===== src/rtl/fft_pkg.sv =====
// fft_pkg: shared defaults, ping-pong sequencer state type and pair-address helper.
//   ADDR_W_DEF / N_PAIRS_DEF : default RAM address width and butterfly pairs per frame
//   pp_state_t               : FILL / STREAM / DRAIN sequencer states
//   insert_bit()             : splice a select bit into a pair count at a given position
package fft_pkg;

    localparam int ADDR_W_DEF  = 10;
    localparam int N_PAIRS_DEF = 512;

    typedef enum logic [1:0] {ST_FILL, ST_STREAM, ST_DRAIN} pp_state_t;

    // Bits of c at and above split move up by one; b lands at position split.
    function automatic logic [31:0] insert_bit(input logic [31:0] c, input int split, input logic b);
        logic [31:0] low_mask;
        low_mask = (32'd1 << split) - 32'd1;
        return ((c & ~low_mask) << 1) | (32'(b) << split) | (c & low_mask);
    endfunction

endpackage


===== src/rtl/pair_addr_gen.sv =====
// pair_addr_gen: wrapping pair counter with A/B split-address formation.
//   i_clk, i_reset : clock, async active-low reset (count clears to 0)
//   inc            : advance the count; wraps to 0 after N_PAIRS-1
//   wrap           : count is at N_PAIRS-1 (the next inc wraps)
//   addr_a, addr_b : count with 0 / 1 inserted at bit SPLIT
module pair_addr_gen
    import fft_pkg::*;
#(
    parameter int ADDR_W  = ADDR_W_DEF,
    parameter int N_PAIRS = N_PAIRS_DEF,
    parameter int SPLIT   = 2
) (
    input  logic              i_clk,
    input  logic              i_reset,
    input  logic              inc,
    output logic              wrap,
    output logic [ADDR_W-1:0] addr_a,
    output logic [ADDR_W-1:0] addr_b
);

    logic [ADDR_W-2:0] cnt;

    assign wrap   = cnt == (ADDR_W-1)'(N_PAIRS - 1);
    assign addr_a = ADDR_W'(insert_bit(32'(cnt), SPLIT, 1'b0));
    assign addr_b = ADDR_W'(insert_bit(32'(cnt), SPLIT, 1'b1));

    always_ff @(posedge i_clk or negedge i_reset) begin
        if (!i_reset)
            cnt <= '0;
        else if (inc)
            cnt <= wrap ? '0 : cnt + 1'b1;
    end

endmodule


===== src/rtl/fft_pingpong_ctrl.sv =====
// fft_pingpong_ctrl: ping-pong RAM sequencer for one FFT butterfly stage.
//   i_clk, i_reset             : clock, async active-low reset
//   i_wr_valid, i_flush        : butterfly pair valid, single-cycle drain request
//   o_we_b0/1, o_wr_addr_a/b   : bank write enables and sum/difference write addresses
//   o_rd_addr_a/b, o_rd_bank   : opposite-bank read addresses and the bank being read
//   o_rd_strobe                : read addresses valid this cycle
//   o_frame_done, o_drain_done : pulses at end of a written frame / end of a drain
//   o_err                      : sticky, a write arrived during DRAIN and was dropped
//   o_busy                     : not idle (state other than FILL or a partial frame)
module fft_pingpong_ctrl
    import fft_pkg::*;
#(
    parameter int ADDR_W   = ADDR_W_DEF,
    parameter int N_PAIRS  = N_PAIRS_DEF,
    parameter int WR_SPLIT = 2,
    parameter int RD_SPLIT = 3
) (
    input  logic              i_clk,
    input  logic              i_reset,
    input  logic              i_wr_valid,
    input  logic              i_flush,
    output logic              o_we_b0,
    output logic              o_we_b1,
    output logic [ADDR_W-1:0] o_wr_addr_a,
    output logic [ADDR_W-1:0] o_wr_addr_b,
    output logic [ADDR_W-1:0] o_rd_addr_a,
    output logic [ADDR_W-1:0] o_rd_addr_b,
    output logic              o_rd_bank,
    output logic              o_rd_strobe,
    output logic              o_frame_done,
    output logic              o_drain_done,
    output logic              o_err,
    output logic              o_busy
);

    pp_state_t         state;
    logic              wr_bank, flush_pend;
    logic              wr_fire, rd_fire, wr_zero;
    logic              wr_wrap, rd_wrap;
    logic [ADDR_W-1:0] wa_a, wa_b, ra_a, ra_b;

    assign wr_fire = i_wr_valid && state != ST_DRAIN;
    assign rd_fire = (i_wr_valid && state == ST_STREAM) || state == ST_DRAIN;
    // The A address carries a 0 in the inserted bit, so it is zero exactly when the count is.
    assign wr_zero = wa_a == '0;

    pair_addr_gen #(.ADDR_W(ADDR_W), .N_PAIRS(N_PAIRS), .SPLIT(WR_SPLIT)) wr_gen (
        .i_clk  (i_clk),
        .i_reset(i_reset),
        .inc    (wr_fire),
        .wrap   (wr_wrap),
        .addr_a (wa_a),
        .addr_b (wa_b)
    );

    pair_addr_gen #(.ADDR_W(ADDR_W), .N_PAIRS(N_PAIRS), .SPLIT(RD_SPLIT)) rd_gen (
        .i_clk  (i_clk),
        .i_reset(i_reset),
        .inc    (rd_fire),
        .wrap   (rd_wrap),
        .addr_a (ra_a),
        .addr_b (ra_b)
    );

    always_ff @(posedge i_clk or negedge i_reset) begin
        if (!i_reset) begin
            state        <= ST_FILL;
            wr_bank      <= 1'b0;
            flush_pend   <= 1'b0;
            o_we_b0      <= 1'b0;
            o_we_b1      <= 1'b0;
            o_wr_addr_a  <= '0;
            o_wr_addr_b  <= '0;
            o_rd_addr_a  <= '0;
            o_rd_addr_b  <= '0;
            o_rd_bank    <= 1'b0;
            o_rd_strobe  <= 1'b0;
            o_frame_done <= 1'b0;
            o_drain_done <= 1'b0;
            o_err        <= 1'b0;
            o_busy       <= 1'b0;
        end else begin
            o_we_b0      <= wr_fire && !wr_bank;
            o_we_b1      <= wr_fire && wr_bank;
            o_rd_strobe  <= rd_fire;
            o_frame_done <= wr_fire && wr_wrap;
            o_drain_done <= state == ST_DRAIN && rd_wrap;
            o_err        <= o_err || (state == ST_DRAIN && i_wr_valid);
            if (wr_fire) begin
                o_wr_addr_a <= wa_a;
                o_wr_addr_b <= wa_b;
            end
            if (rd_fire) begin
                o_rd_addr_a <= ra_a;
                o_rd_addr_b <= ra_b;
                o_rd_bank   <= !wr_bank;
            end
            if (wr_fire && wr_wrap)
                wr_bank <= !wr_bank;
            // o_busy is computed for the state/count this edge produces.
            case (state)
                ST_FILL: begin
                    flush_pend <= 1'b0;
                    o_busy     <= wr_fire || !wr_zero;
                    if (wr_fire && wr_wrap)
                        state <= ST_STREAM;
                end
                ST_STREAM: begin
                    flush_pend <= flush_pend || i_flush;
                    o_busy     <= 1'b1;
                    if (flush_pend && wr_zero && !i_wr_valid)
                        state <= ST_DRAIN;
                end
                default: begin
                    // No writes happen in DRAIN, so the write count is already 0 here.
                    o_busy <= !rd_wrap;
                    if (rd_wrap) begin
                        state      <= ST_FILL;
                        flush_pend <= 1'b0;
                    end
                end
            endcase
        end
    end

endmodule


===== config.mk =====
export PLATFORM = asap7
export DESIGN_NAME = fft_pingpong_ctrl
export DESIGN_NICKNAME = d
export VERILOG_FILES = /design/src/rtl/fft_pkg.sv /design/src/rtl/pair_addr_gen.sv /design/src/rtl/fft_pingpong_ctrl.sv
export SDC_FILE = /design/constraint.sdc
export NUM_CORES = 1
export LEC_CHECK = 0
export BUFFER_PORTS_ARGS = -buffer_cell BUFx3_ASAP7_75t_R
export CORE_MARGIN = 1.5
export CORE_UTILIZATION = 49
export CORNER = TC
export DETAILED_ROUTE_END_ITERATION = 8
export PLACE_DENSITY = 0.77
export REMOVE_ABC_BUFFERS = 1
export SLEW_MARGIN = 10
export SYNTH_ARGS = -nofsm -noshare
export SYNTH_HDL_FRONTEND = slang
export SYNTH_SLANG_ARGS = --single-unit

===== constraint.sdc =====
# times in ps, capacitances in fF
create_clock -name i_clk -period 320 [get_ports i_clk]
set_input_delay 16 -clock i_clk [delete_from_list [all_inputs] [get_ports i_clk]]
set_output_delay 16 -clock i_clk [all_outputs]
set_load 1 [all_outputs]

==> results of run 1 <==
[layer usage]
layer,vias to the layer above,GRT usage [%],routed length (um)
M7,-,0,0
M6,0,0,0
M5,0,1.83,21
M4,34,1.77,42
M3,108,10.0,254
M2,1114,12.1,210
M1,788,-,-
[repair_timing]
| item | CTS | global route |
|---|---|---|
| hold buffers | 5 | 0 |
| resized for setup | 0 | 0 |
| endpoints found under the hold margin | 55 | 0 |
| setup buffers | 0 | 0 |
[cells by family (layout without fill, tap and decap cells)]
| logic type | count (synthesis) | after routing | share of synthesized area (%) |
|---|---|---|---|
| buffers and inverters | 60 | 102 | 10.1 |
| AND/OR/NAND/NOR | 59 | 59 | 16.5 |
| flip-flops | 50 | 50 | 56.4 |
| AO/OA/AOI/OAI | 31 | 31 | 9.63 |
| XOR/XNOR | 15 | 15 | 7.16 |
| other | 2 | 52 | 0.260 |
[layout make-up]
cell class              instances  area, um2  share of cell area (%)
inverters                      34       1.50                    3.62
tie cells                      52       2.27                    5.49
clock buffers                   5      0.365                   0.879
repair buffers                 60       5.18                    12.5
well taps                      60       1.75                    4.22
flip-flops and latches         50       19.0                    45.7
multi-input cells             105       11.2                    27.0
clock inverters                 3      0.248                   0.598
[final timing paths]
kind	from	to	slack, ps	depth (start not counted)
setup reg to reg	state[1]	wr_gen.cnt[7]	23	5
hold reg to reg	o_rd_addr_b[3]	o_rd_addr_b[3]	54	1
max in group asynchronous	i_reset	o_wr_addr_b[7]	250	3
min in group asynchronous	i_reset	o_rd_addr_b[4]	21	3
hold / removal	i_flush	flush_pend	5	4
setup / recovery	state[1]	wr_gen.cnt[7]	23	5
[stage by stage]
stage | instance area, um2 | worst slack, ps | total power [mW]
2_1_floorplan | 33.9 | 15.9 | 0.509
3_3_place_gp | 40.5 | 37.9 | 0.627
3_5_place_dp | 40.5 | 33.0 | 0.631
4_1_cts | 41.5 | 23.8 | 0.708
5_1_grt | 41.5 | 17.6 | 0.729
6_report | 41.5 | 23.3 | 0.702
[synthesized netlist by cell type]
cell type and instances:
NOR3x1_ASAP7_75t_R 2, AOI21x1_ASAP7_75t_R 1, AO21x2_ASAP7_75t_R 1, AO21x1_ASAP7_75t_R 4
XOR2x2_ASAP7_75t_R 12, AOI22x1_ASAP7_75t_R 1, DFFASRHQNx1_ASAP7_75t_R 50, INVx2_ASAP7_75t_R 1
OR3x1_ASAP7_75t_R 6, AND5x1_ASAP7_75t_R 2, OR2x2_ASAP7_75t_R 3, AND2x2_ASAP7_75t_R 8
INVx1_ASAP7_75t_R 33, OA21x2_ASAP7_75t_R 19, AND4x1_ASAP7_75t_R 1, TIELOx1_ASAP7_75t_R 1
OR4x1_ASAP7_75t_R 7, AND3x1_ASAP7_75t_R 2, OAI21x1_ASAP7_75t_R 5, OR5x1_ASAP7_75t_R 2
BUFx2_ASAP7_75t_R 26, NOR2x1_ASAP7_75t_R 5, XNOR2x2_ASAP7_75t_R 3, NAND2x1_ASAP7_75t_R 21
TIEHIx1_ASAP7_75t_R 1
[registers in the layout, indices dropped and copies added, names as in the netlist, 2 cells and up]
name         flops
o_wr_addr_b      9
o_rd_addr_b      9
rd_gen.cnt       9
wr_gen.cnt       9
state            2
[power breakdown]
group / switching (mW) / internal [mW]
Clock: 0.0594 / 0.0205
Combinational: 0.116 / 0.171
Sequential: 0.0634 / 0.272
[critical path: stages (launching register included)]
cell and delay (ps):
DFFASRHQNx1_ASAP7_75t_R 77, INVx1_ASAP7_75t_R 20, AO21x2_ASAP7_75t_R 37, OR5x1_ASAP7_75t_R 67, OR4x1_ASAP7_75t_R 46, XOR2x2_ASAP7_75t_R 35
==> implementation parameters, run 1 <==
Parameter                              Value

Outcome
  Run status    finished clean

Synthesis
  Sequential area share after synthesis    between 50% and 60%
  Register bit count reported by yosys    50
  Top cells by area in the synthesized netlist    DFFASRHQNx1_ASAP7_75t_R, OA21x2_ASAP7_75t_R, XOR2x2_ASAP7_75t_R
  Post-synthesis cell area    about 34 um2
  Syn. warnings    1
  Post-Syn Instances    217
  Number of distinct standard cells referenced by the synthesized netlist    25
  Area share of the largest cell type after synthesis    roughly 56%
  Library cell occupying the most area in the post-synthesis netlist    DFFASRHQNx1_ASAP7_75t_R
  Mean cell area of the mapped netlist    0.155 um2

Power
  Pwr Density    about 17000 nW/um2
  Static Leakage    roughly 27 nW
  Largest voltage drop on the vdd net    approximately 3.8 mV

Critical path
  Start-to-end type of the worst setup path    reg -> reg
  Startpoint Class    flip-flop
  CP required    between 300 and 400 ps
  Arrival time at the worst endpoint    between 300 and 400 ps
  Capturing element type of the critical path    flip-flop
  Critical-path maximum fanout    6

Die
  Floorplan die area    about 130 um2
  Area of the placeable core    66.9 um2
  Top-level port count    52
  Cell row count    30
  Die X-Extent    approximately 11 um
  Die extent in y    roughly 11 um
  Initial standard-cell utilization of the core    50.2%

CTS
  Count of clock tree sinks    50
  Clock slew at the register clock pins of the worst setup and hold paths    approximately 45 ps
  H-tree levels    2
  Clock buffer depth    2
  Number of buffers added by the clock tree synthesis step    5
  Clock insertion delay at the later pin of the skew report    ~57 ps
  Root Buffer Master    BUFx2_ASAP7_75t_R
  TritonCTS clock tree    built

GRT
  Wire length of the first global-routing pass    approximately 860 um
  Pin count of the biggest net entering global routing    around 50
  Via count of the first global-routing pass    around 1800
  Combined global-route utilization of all metal layers    5.25%
  Overflow after GRT    0

Routing
  DRC viols    0
  DR iter-0 viols    60
  Routed wire length per instance    1.43 um
  Vias per cell    5.54
  Number of vias in the routed layout    just over 2000
  Number of nets with antenna violations after detailed routing    0
  Detailed Route WL    528 um
  DRT Pass-1 Iters    2

Placement
  Final estimated routing congestion in global placement    0.509
  Placed wire-length estimate    a little over 400 um
  Number of placed instances with taps included    between 300 and 400
  Count of buffers inserted at the top-level ports    roughly 50

STA
  Worst Hold Margin    5.15 ps
  Post-Route Skew    approximately 5.6 ps
  Unrepaired setup endpoints after global routing    no
  Final hold violation count    0
  Worst-case headroom to the max-slew limit    roughly a third
  Pins over their slew limit    0
  Setup TNS Final    0 ps
  Post-route minimum period    about 300 ps
  Total of endpoints with negative setup slack in the final report    0
  Final Cycle Share    between 90% and 100%
  Actual transition at the worst max-transition pin    ~220 ps
  Max frequency    3.37 GHz

Min path
  Type of the most critical hold path    in -> reg

Final layout
  Most common cell after layout, fill and taps aside    BUFx3_ASAP7_75t_R
  Area overhead of the layout relative to synthesis    23.3%
  Final Non-Filler Cells    around 370
  Fillcell total    about 360
  Fraction of final layout cells with drive strength greater than 1    about 37%
  Commonest cells after routing, fill and taps aside    BUFx3_ASAP7_75t_R, DFFASRHQNx1_ASAP7_75t_R, TIEHIx1_ASAP7_75t_R
  Total inserted antenna cells    0
  Nets@finish    ~310
  Final Util    between 60% and 70%

Flow run
  Max-capacitance violation count    0
(Power assumes the default switching activity.)
==> run 2, diff against run 1 <==
==> constraint.sdc (replaced) <==
# times in ps, capacitances in fF
create_clock -name i_clk -period 320 [get_ports i_clk]
set_input_delay 32 -clock i_clk [delete_from_list [all_inputs] [get_ports i_clk]]
set_output_delay 32 -clock i_clk [all_outputs]
set_load 1 [all_outputs]
==> run 2 against run 1 <==
Global-route usage about the same. Utilization down 0.22 points. Power about the same. Count of clock-buffer cells in the layout unchanged. Via count down 0.64%. Critical path depth unchanged. First-iteration DRC count down 8.3%. Final area down 0.35%.
==> implementation parameters, run 2 (synthesis gave the netlist of run 1 again) <==
Parameter                              Value

Outcome
  Run status    finished clean (unchanged)

Placement
  Placed wire-length estimate    414 um (unchanged)
  Number of placed instances with taps included    356 (unchanged)
  Count of buffers inserted at the top-level ports    49 (unchanged)
  Final estimated routing congestion in global placement    0.509 (unchanged)
  Placement-stage cell area    40.5 um2 (unchanged)

Critical path
  CP required    363 ps (was 362 ps)
  Start-to-end type of the worst setup path    reg -> reg (unchanged)
  Reg-to-reg startpoint    state[1] (unchanged)
  Startpoint Class    flip-flop (unchanged)
  Critical-path maximum fanout    6 (unchanged)
  Worst setup startpoint    state[1] (unchanged)
  Number of cells on the worst reg-to-reg path    5 (unchanged)
  Flop2flop setup slack    22 ps (was 23 ps)
  R2r endpoint    wr_gen.cnt[7] (unchanged)
  Arrival time at the worst endpoint    340 ps (was 339 ps)
  Capturing element type of the critical path    flip-flop (unchanged)
  Endpoint of the worst setup timing path    wr_gen.cnt[7] (unchanged)

Power
  Static Leakage    27.1 nW (was 27.3 nW)
  Pwr Density    17000 nW/um2 (was 16900 nW/um2)
  Overall Power    702 uW (about the same)
  Largest voltage drop on the vdd net    3.81 mV (about the same)

STA
  Total of endpoints with negative setup slack in the final report    0 (unchanged)
  Setup TNS Final    0 ps (unchanged)
  Max frequency    3.36 GHz (was 3.37 GHz)
  Final Cycle Share    93.0% (was 92.7%)
  Post-Route Skew    6.66 ps (was 5.63 ps)
  Unrepaired setup endpoints after global routing    no (unchanged)
  Final hold violation count    0 (unchanged)
  Actual transition at the worst max-transition pin    150 ps (was 217 ps)
  Pins over their slew limit    0 (unchanged)
  Post-route minimum period    298 ps (was 297 ps)
  Worst-case headroom to the max-slew limit    53.1% (was 32.1%)

Die
  Initial standard-cell utilization of the core    50.2% (unchanged)
  Area of the placeable core    66.9 um2 (unchanged)
  Die extent in y    11.3 um (unchanged)
  Die X-Extent    11.3 um (unchanged)
  Top-level port count    52 (unchanged)
  Floorplan die area    127 um2 (unchanged)
  Cell row count    30 (unchanged)

Final layout
  Total inserted antenna cells    0 (unchanged)
  Nets@finish    310 (was 312)
  Final Util    61.7% (was 61.9%)
  Fillcell total    358 (unchanged)
  Final Non-Filler Cells    367 (was 369)
  Commonest cells after routing, fill and taps aside    BUFx3_ASAP7_75t_R, DFFASRHQNx1_ASAP7_75t_R, TIEHIx1_ASAP7_75t_R (unchanged)
  Area overhead of the layout relative to synthesis    22.9% (was 23.3%)
  Most common cell after layout, fill and taps aside    BUFx3_ASAP7_75t_R (unchanged)
  Post-Layout Inst Area    41.3 um2 (was 41.5 um2)
  Fraction of final layout cells with drive strength greater than 1    36.8% (was 37.2%)

CTS
  Clock slew at the register clock pins of the worst setup and hold paths    46 ps (was 45 ps)
  Number of buffers added by the clock tree synthesis step    5 (unchanged)
  Count of clock tree sinks    50 (unchanged)
  H-tree levels    2 (unchanged)
  Root Buffer Master    BUFx2_ASAP7_75t_R (unchanged)
  TritonCTS clock tree    built (unchanged)
  Clock buffer depth    2 (unchanged)
  Clock insertion delay at the later pin of the skew report    58 ps (was 57 ps)

Routing
  DR iter-0 viols    55 (was 60)
  Detailed Route WL    529 um (was 528 um)
  Total length of routed M3 wires    255 um (was 254 um)
  Uppermost metal layer occupied by signal nets    M5 (unchanged)
  DRT Pass-1 Iters    2 (unchanged)
  Vias per cell    5.53 (was 5.54)
  Routed length on M4    40 um (was 42 um)
  Number of nets with antenna violations after detailed routing    0 (unchanged)
  WL M2    211 um (was 210 um)
  Routed wire length per instance    1.44 um (was 1.43 um)
  Number of vias in the routed layout    2031 (was 2044)
  DRC viols    0 (unchanged)

Flow run
  Max-capacitance violation count    0 (unchanged)

Min path
  Type of the most critical hold path    in -> async (was in -> reg)

GRT
  Combined global-route utilization of all metal layers    5.23% (was 5.25%)
  Overflow after GRT    0 (unchanged)
  Pin count of the biggest net entering global routing    51 (unchanged)
  Wire length of the first global-routing pass    852 um (was 855 um)
  Via count of the first global-routing pass    1815 (was 1828)
## run 2: cell count changes in the layout (fill, tap and decap cells not counted)
| cell | previous run | this run |
|---|---|---|
| BUFx2_ASAP7_75t_R | 10 | 8 |
## run 2: worst min path at each step
stage                     cells past startpoint        endpoint  slack, ps
after global placement                        1  o_rd_addr_b[3]         56
after detailed placement                      1  o_rd_addr_b[3]         56
final                                         2   rd_gen.cnt[0]          1
after floorplan                               0      flush_pend         11
after global routing                          2  o_rd_addr_b[4]          5
after CTS                                     3      flush_pend          3
## run 2: routing by layer
| layer | global-route usage, % | up-vias |
|---|---|---|
| M3 | 9.87 | 105 |
| M7 | 0 | - |
| M2 | 12.2 | 1110 |
| M4 | 1.73 | 32 |
| M5 | 1.89 | 0 |
| M1 | - | 784 |
| M6 | 0 | 0 |
## run 2: final cells by class
cell class	instances	area (um2)	area share, %
Sequential cell	50	19.0	45.9
Multi-Input combinational cell	105	11.2	27.1
Timing Repair Buffer	58	5.03	12.2
Tie cell	52	2.27	5.51
Tap cell	60	1.75	4.24
Inverter	34	1.50	3.64
Clock buffer	5	0.365	0.882
Clock inverter	3	0.248	0.600
## run 2: critical path, stage by stage (launching register included)
cell,delay [ps]
DFFASRHQNx1_ASAP7_75t_R,77
INVx1_ASAP7_75t_R,20
AO21x2_ASAP7_75t_R,37
OR5x1_ASAP7_75t_R,68
OR4x1_ASAP7_75t_R,46
XOR2x2_ASAP7_75t_R,35
## run 2: power by group
group	leakage (nW)	switching, mW	internal [mW]
Combinational	17.4	0.116	0.171
Sequential	9.09	0.0632	0.272
Clock	0.622	0.0598	0.0205
## run 2: metrics by stage
| stage | hold WS, ps | setup slack [ps] |
|---|---|---|
| 6_report | 0.977 | 22.3 |
| 5_1_grt | 4.50 | 17.6 |
| 4_1_cts | 2.62 | 23.8 |
| 3_5_place_dp | 55.8 | 33.0 |
| 3_3_place_gp | 56.0 | 37.9 |
| 2_1_floorplan | 10.8 | 15.9 |
## run 2: what timing repair did
action	in CTS	in global routing
setup buffers	0	0
hold buffers	2	1
gates resized for setup	0	0
hold endpoints to repair	51	1
==> run 3, diff against run 2 <==
- CORE_ASPECT_RATIO: unset -> 1.1
==> run 3 against run 2 <==
Final area did not move. Largest cell class unchanged. Largest power group unchanged. Hold slack improved by 2.2 ps. Via count fell by 1.6%.
==> implementation parameters, run 3 (synthesis gave the netlist of run 1 again) <==
Parameter                              Value

Outcome
  Run status    finished clean (unchanged)

Power
  Internal power summed over all cells    471 uW (was 463 uW)
  Sequential Power Share    48.1% (was 47.7%)
  Portion of total power attributed to combinational logic    38.7% (was 40.9%)
  Pwr Density    17100 nW/um2 (was 17000 nW/um2)
  Overall Power    707 uW (was 702 uW)
  Largest voltage drop on the vdd net    3.45 mV (was 3.81 mV)
  Static Leakage    27.2 nW (was 27.1 nW)
  Net switching share of the total power    33.4% (was 34.0%)
  Net switching power    236 uW (was 239 uW)
  Clk pwr share    13.2% (was 11.4%)

Final layout
  Most common cell after layout, fill and taps aside    BUFx3_ASAP7_75t_R (unchanged)
  Area overhead of the layout relative to synthesis    22.9% (unchanged)
  Final Non-Filler Cells    366 (was 367)
  Fillcell total    380 (was 358)
  Final Util    62.6% (was 61.7%)
  Commonest cells after routing, fill and taps aside    BUFx3_ASAP7_75t_R, DFFASRHQNx1_ASAP7_75t_R, TIEHIx1_ASAP7_75t_R (unchanged)
  Nets@finish    307 (was 310)
  Total inserted antenna cells    0 (unchanged)
  Fraction of final layout cells with drive strength greater than 1    36.2% (was 36.8%)

CTS
  Clock buffer depth    2 (unchanged)
  TritonCTS clock tree    built (unchanged)
  H-tree levels    2 (unchanged)
  Clock insertion delay at the later pin of the skew report    59 ps (was 58 ps)
  Count of clock tree sinks    50 (unchanged)
  Number of buffers added by the clock tree synthesis step    5 (unchanged)
  Root Buffer Master    BUFx2_ASAP7_75t_R (unchanged)
  Post-CTS Setup Inserts    0 (unchanged)
  Clock slew at the register clock pins of the worst setup and hold paths    46 ps (about the same)
  Post-CTS Resized    0 (unchanged)

Die
  Initial standard-cell utilization of the core    50.9% (was 50.2%)
  Top-level port count    52 (unchanged)
  Area of the placeable core    66.0 um2 (was 66.9 um2)
  Die X-Extent    10.9 um (was 11.3 um)
  Cell row count    31 (was 30)
  Floorplan die area    127 um2 (about the same)
  Die extent in y    11.7 um (was 11.3 um)

Critical path
  Startpoint Class    flip-flop (unchanged)
  Critical-path maximum fanout    6 (unchanged)
  Ordered cell list for the critical path    INVx1 > AO21x2 > OR5x1 > OR4x1 > XOR2x2 (unchanged)
  Capturing element type of the critical path    flip-flop (unchanged)
  Slowest stage delay, CP    76 ps (was 77 ps)
  Arrival time at the worst endpoint    339 ps (was 340 ps)
  Start-to-end type of the worst setup path    reg -> reg (unchanged)
  CP required    363 ps (about the same)
  CP max stage cell    DFFASRHQNx1_ASAP7_75t_R (unchanged)

GRT
  Via count of the first global-routing pass    1934 (was 1815)
  Wire length of the first global-routing pass    870 um (was 852 um)
  Overflow after GRT    0 (unchanged)
  Pin count of the biggest net entering global routing    51 (unchanged)
  Combined global-route utilization of all metal layers    5.18% (was 5.23%)

Routing
  Number of nets with antenna violations after detailed routing    0 (unchanged)
  Routed wire length per instance    1.40 um (was 1.44 um)
  Number of vias in the routed layout    1999 (was 2031)
  DRC viols    0 (unchanged)
  DR iter-0 viols    27 (was 55)
  DRT Pass-1 Iters    4 (was 2)
  Detailed Route WL    512 um (was 529 um)
  Vias per cell    5.46 (was 5.53)

STA
  Post-route minimum period    296 ps (was 298 ps)
  Final Cycle Share    92.5% (was 93.0%)
  Total of endpoints with negative setup slack in the final report    0 (unchanged)
  Setup TNS Final    0 ps (unchanged)
  Final hold violation count    0 (unchanged)
  Post-Route Skew    6.33 ps (was 6.66 ps)
  Max frequency    3.38 GHz (was 3.36 GHz)
  Actual transition at the worst max-transition pin    152 ps (was 150 ps)
  Unrepaired setup endpoints after global routing    no (unchanged)
  Pins over their slew limit    0 (unchanged)
  Worst-case headroom to the max-slew limit    52.4% (was 53.1%)

Placement
  Number of placed instances with taps included    355 (was 356)
  Placed wire-length estimate    392 um (was 414 um)
  Count of buffers inserted at the top-level ports    49 (unchanged)
  Final estimated routing congestion in global placement    0.525 (was 0.509)

Min path
  Type of the most critical hold path    in -> reg (was in -> async)

Flow run
  Max-capacitance violation count    0 (unchanged)
[run 3: what timing repair did]
| item | in CTS | in global routing |
|---|---|---|
| hold endpoints to repair | 51 | 1 |
| setup endpoints to repair | 0 | 0 |
| hold buffers | 2 | 1 |
[run 3: power by group through the flow]
stage	clock (mW)	combinational, mW	sequential (mW)
after floorplan	0	0.168	0.341
after global placement	0	0.274	0.347
after detailed placement	0	0.276	0.347
after CTS	0.0957	0.277	0.340
after global routing	0.100	0.289	0.346
final	0.0932	0.274	0.340
[run 3: layout make-up]
type | count | area [um2] | area share, %
tap | 62 | 1.81 | 4.38
inverter | 34 | 1.50 | 3.64
clock inverter | 2 | 0.190 | 0.459
sequential | 50 | 19.0 | 45.9
multi-input combinational | 105 | 11.2 | 27.1
clock buffer | 6 | 0.569 | 1.38
timing repair buffer | 55 | 4.83 | 11.7
tie | 52 | 2.27 | 5.51
[run 3: worst paths after layout]
path                                startpoint             end  slack, ps  cells after the start
worst max register to register        state[1]   wr_gen.cnt[7]         24                      5
worst min register to register  o_wr_addr_b[2]  o_wr_addr_b[2]         55                      1
max in group asynchronous              i_reset  o_rd_addr_b[2]        281                      2
worst min-delay path                   i_flush      flush_pend          3                      3
worst max-delay path                  state[1]   wr_gen.cnt[7]         24                      5
min in group asynchronous              i_reset  o_wr_addr_b[8]          4                      2
[run 3: layer usage]
| layer | wire (um) | global-route usage, % | vias up |
|---|---|---|---|
| M7 | 0 | 0 | - |
| M6 | 0 | 0 | 0 |
| M3 | 246 | 10.8 | 127 |
| M1 | - | - | 778 |
| M2 | 196 | 10.9 | 1060 |
| M4 | 44 | 1.64 | 34 |
| M5 | 24 | 1.86 | 0 |
[run 3: through the flow]
step	instance area (um2)	worst slack [ps]	hold WS (ps)
after floorplan	33.9	15.9	10.8
after global placement	40.3	38.2	55.9
after detailed placement	40.3	33.5	57.4
after CTS	41.2	24.7	2.73
after global routing	41.3	17.6	0.0496
final	41.3	23.9	3.19
[run 3: worst max-delay path, delay by kind of cell, from the launching register on]
kind	cells	cell delay, ps
and+or+nand+nor	2	113
DFF	1	76
AOI/OAI and AO/OA	1	36
xor gates and xnor gates	1	35
buffers and inverters	1	19
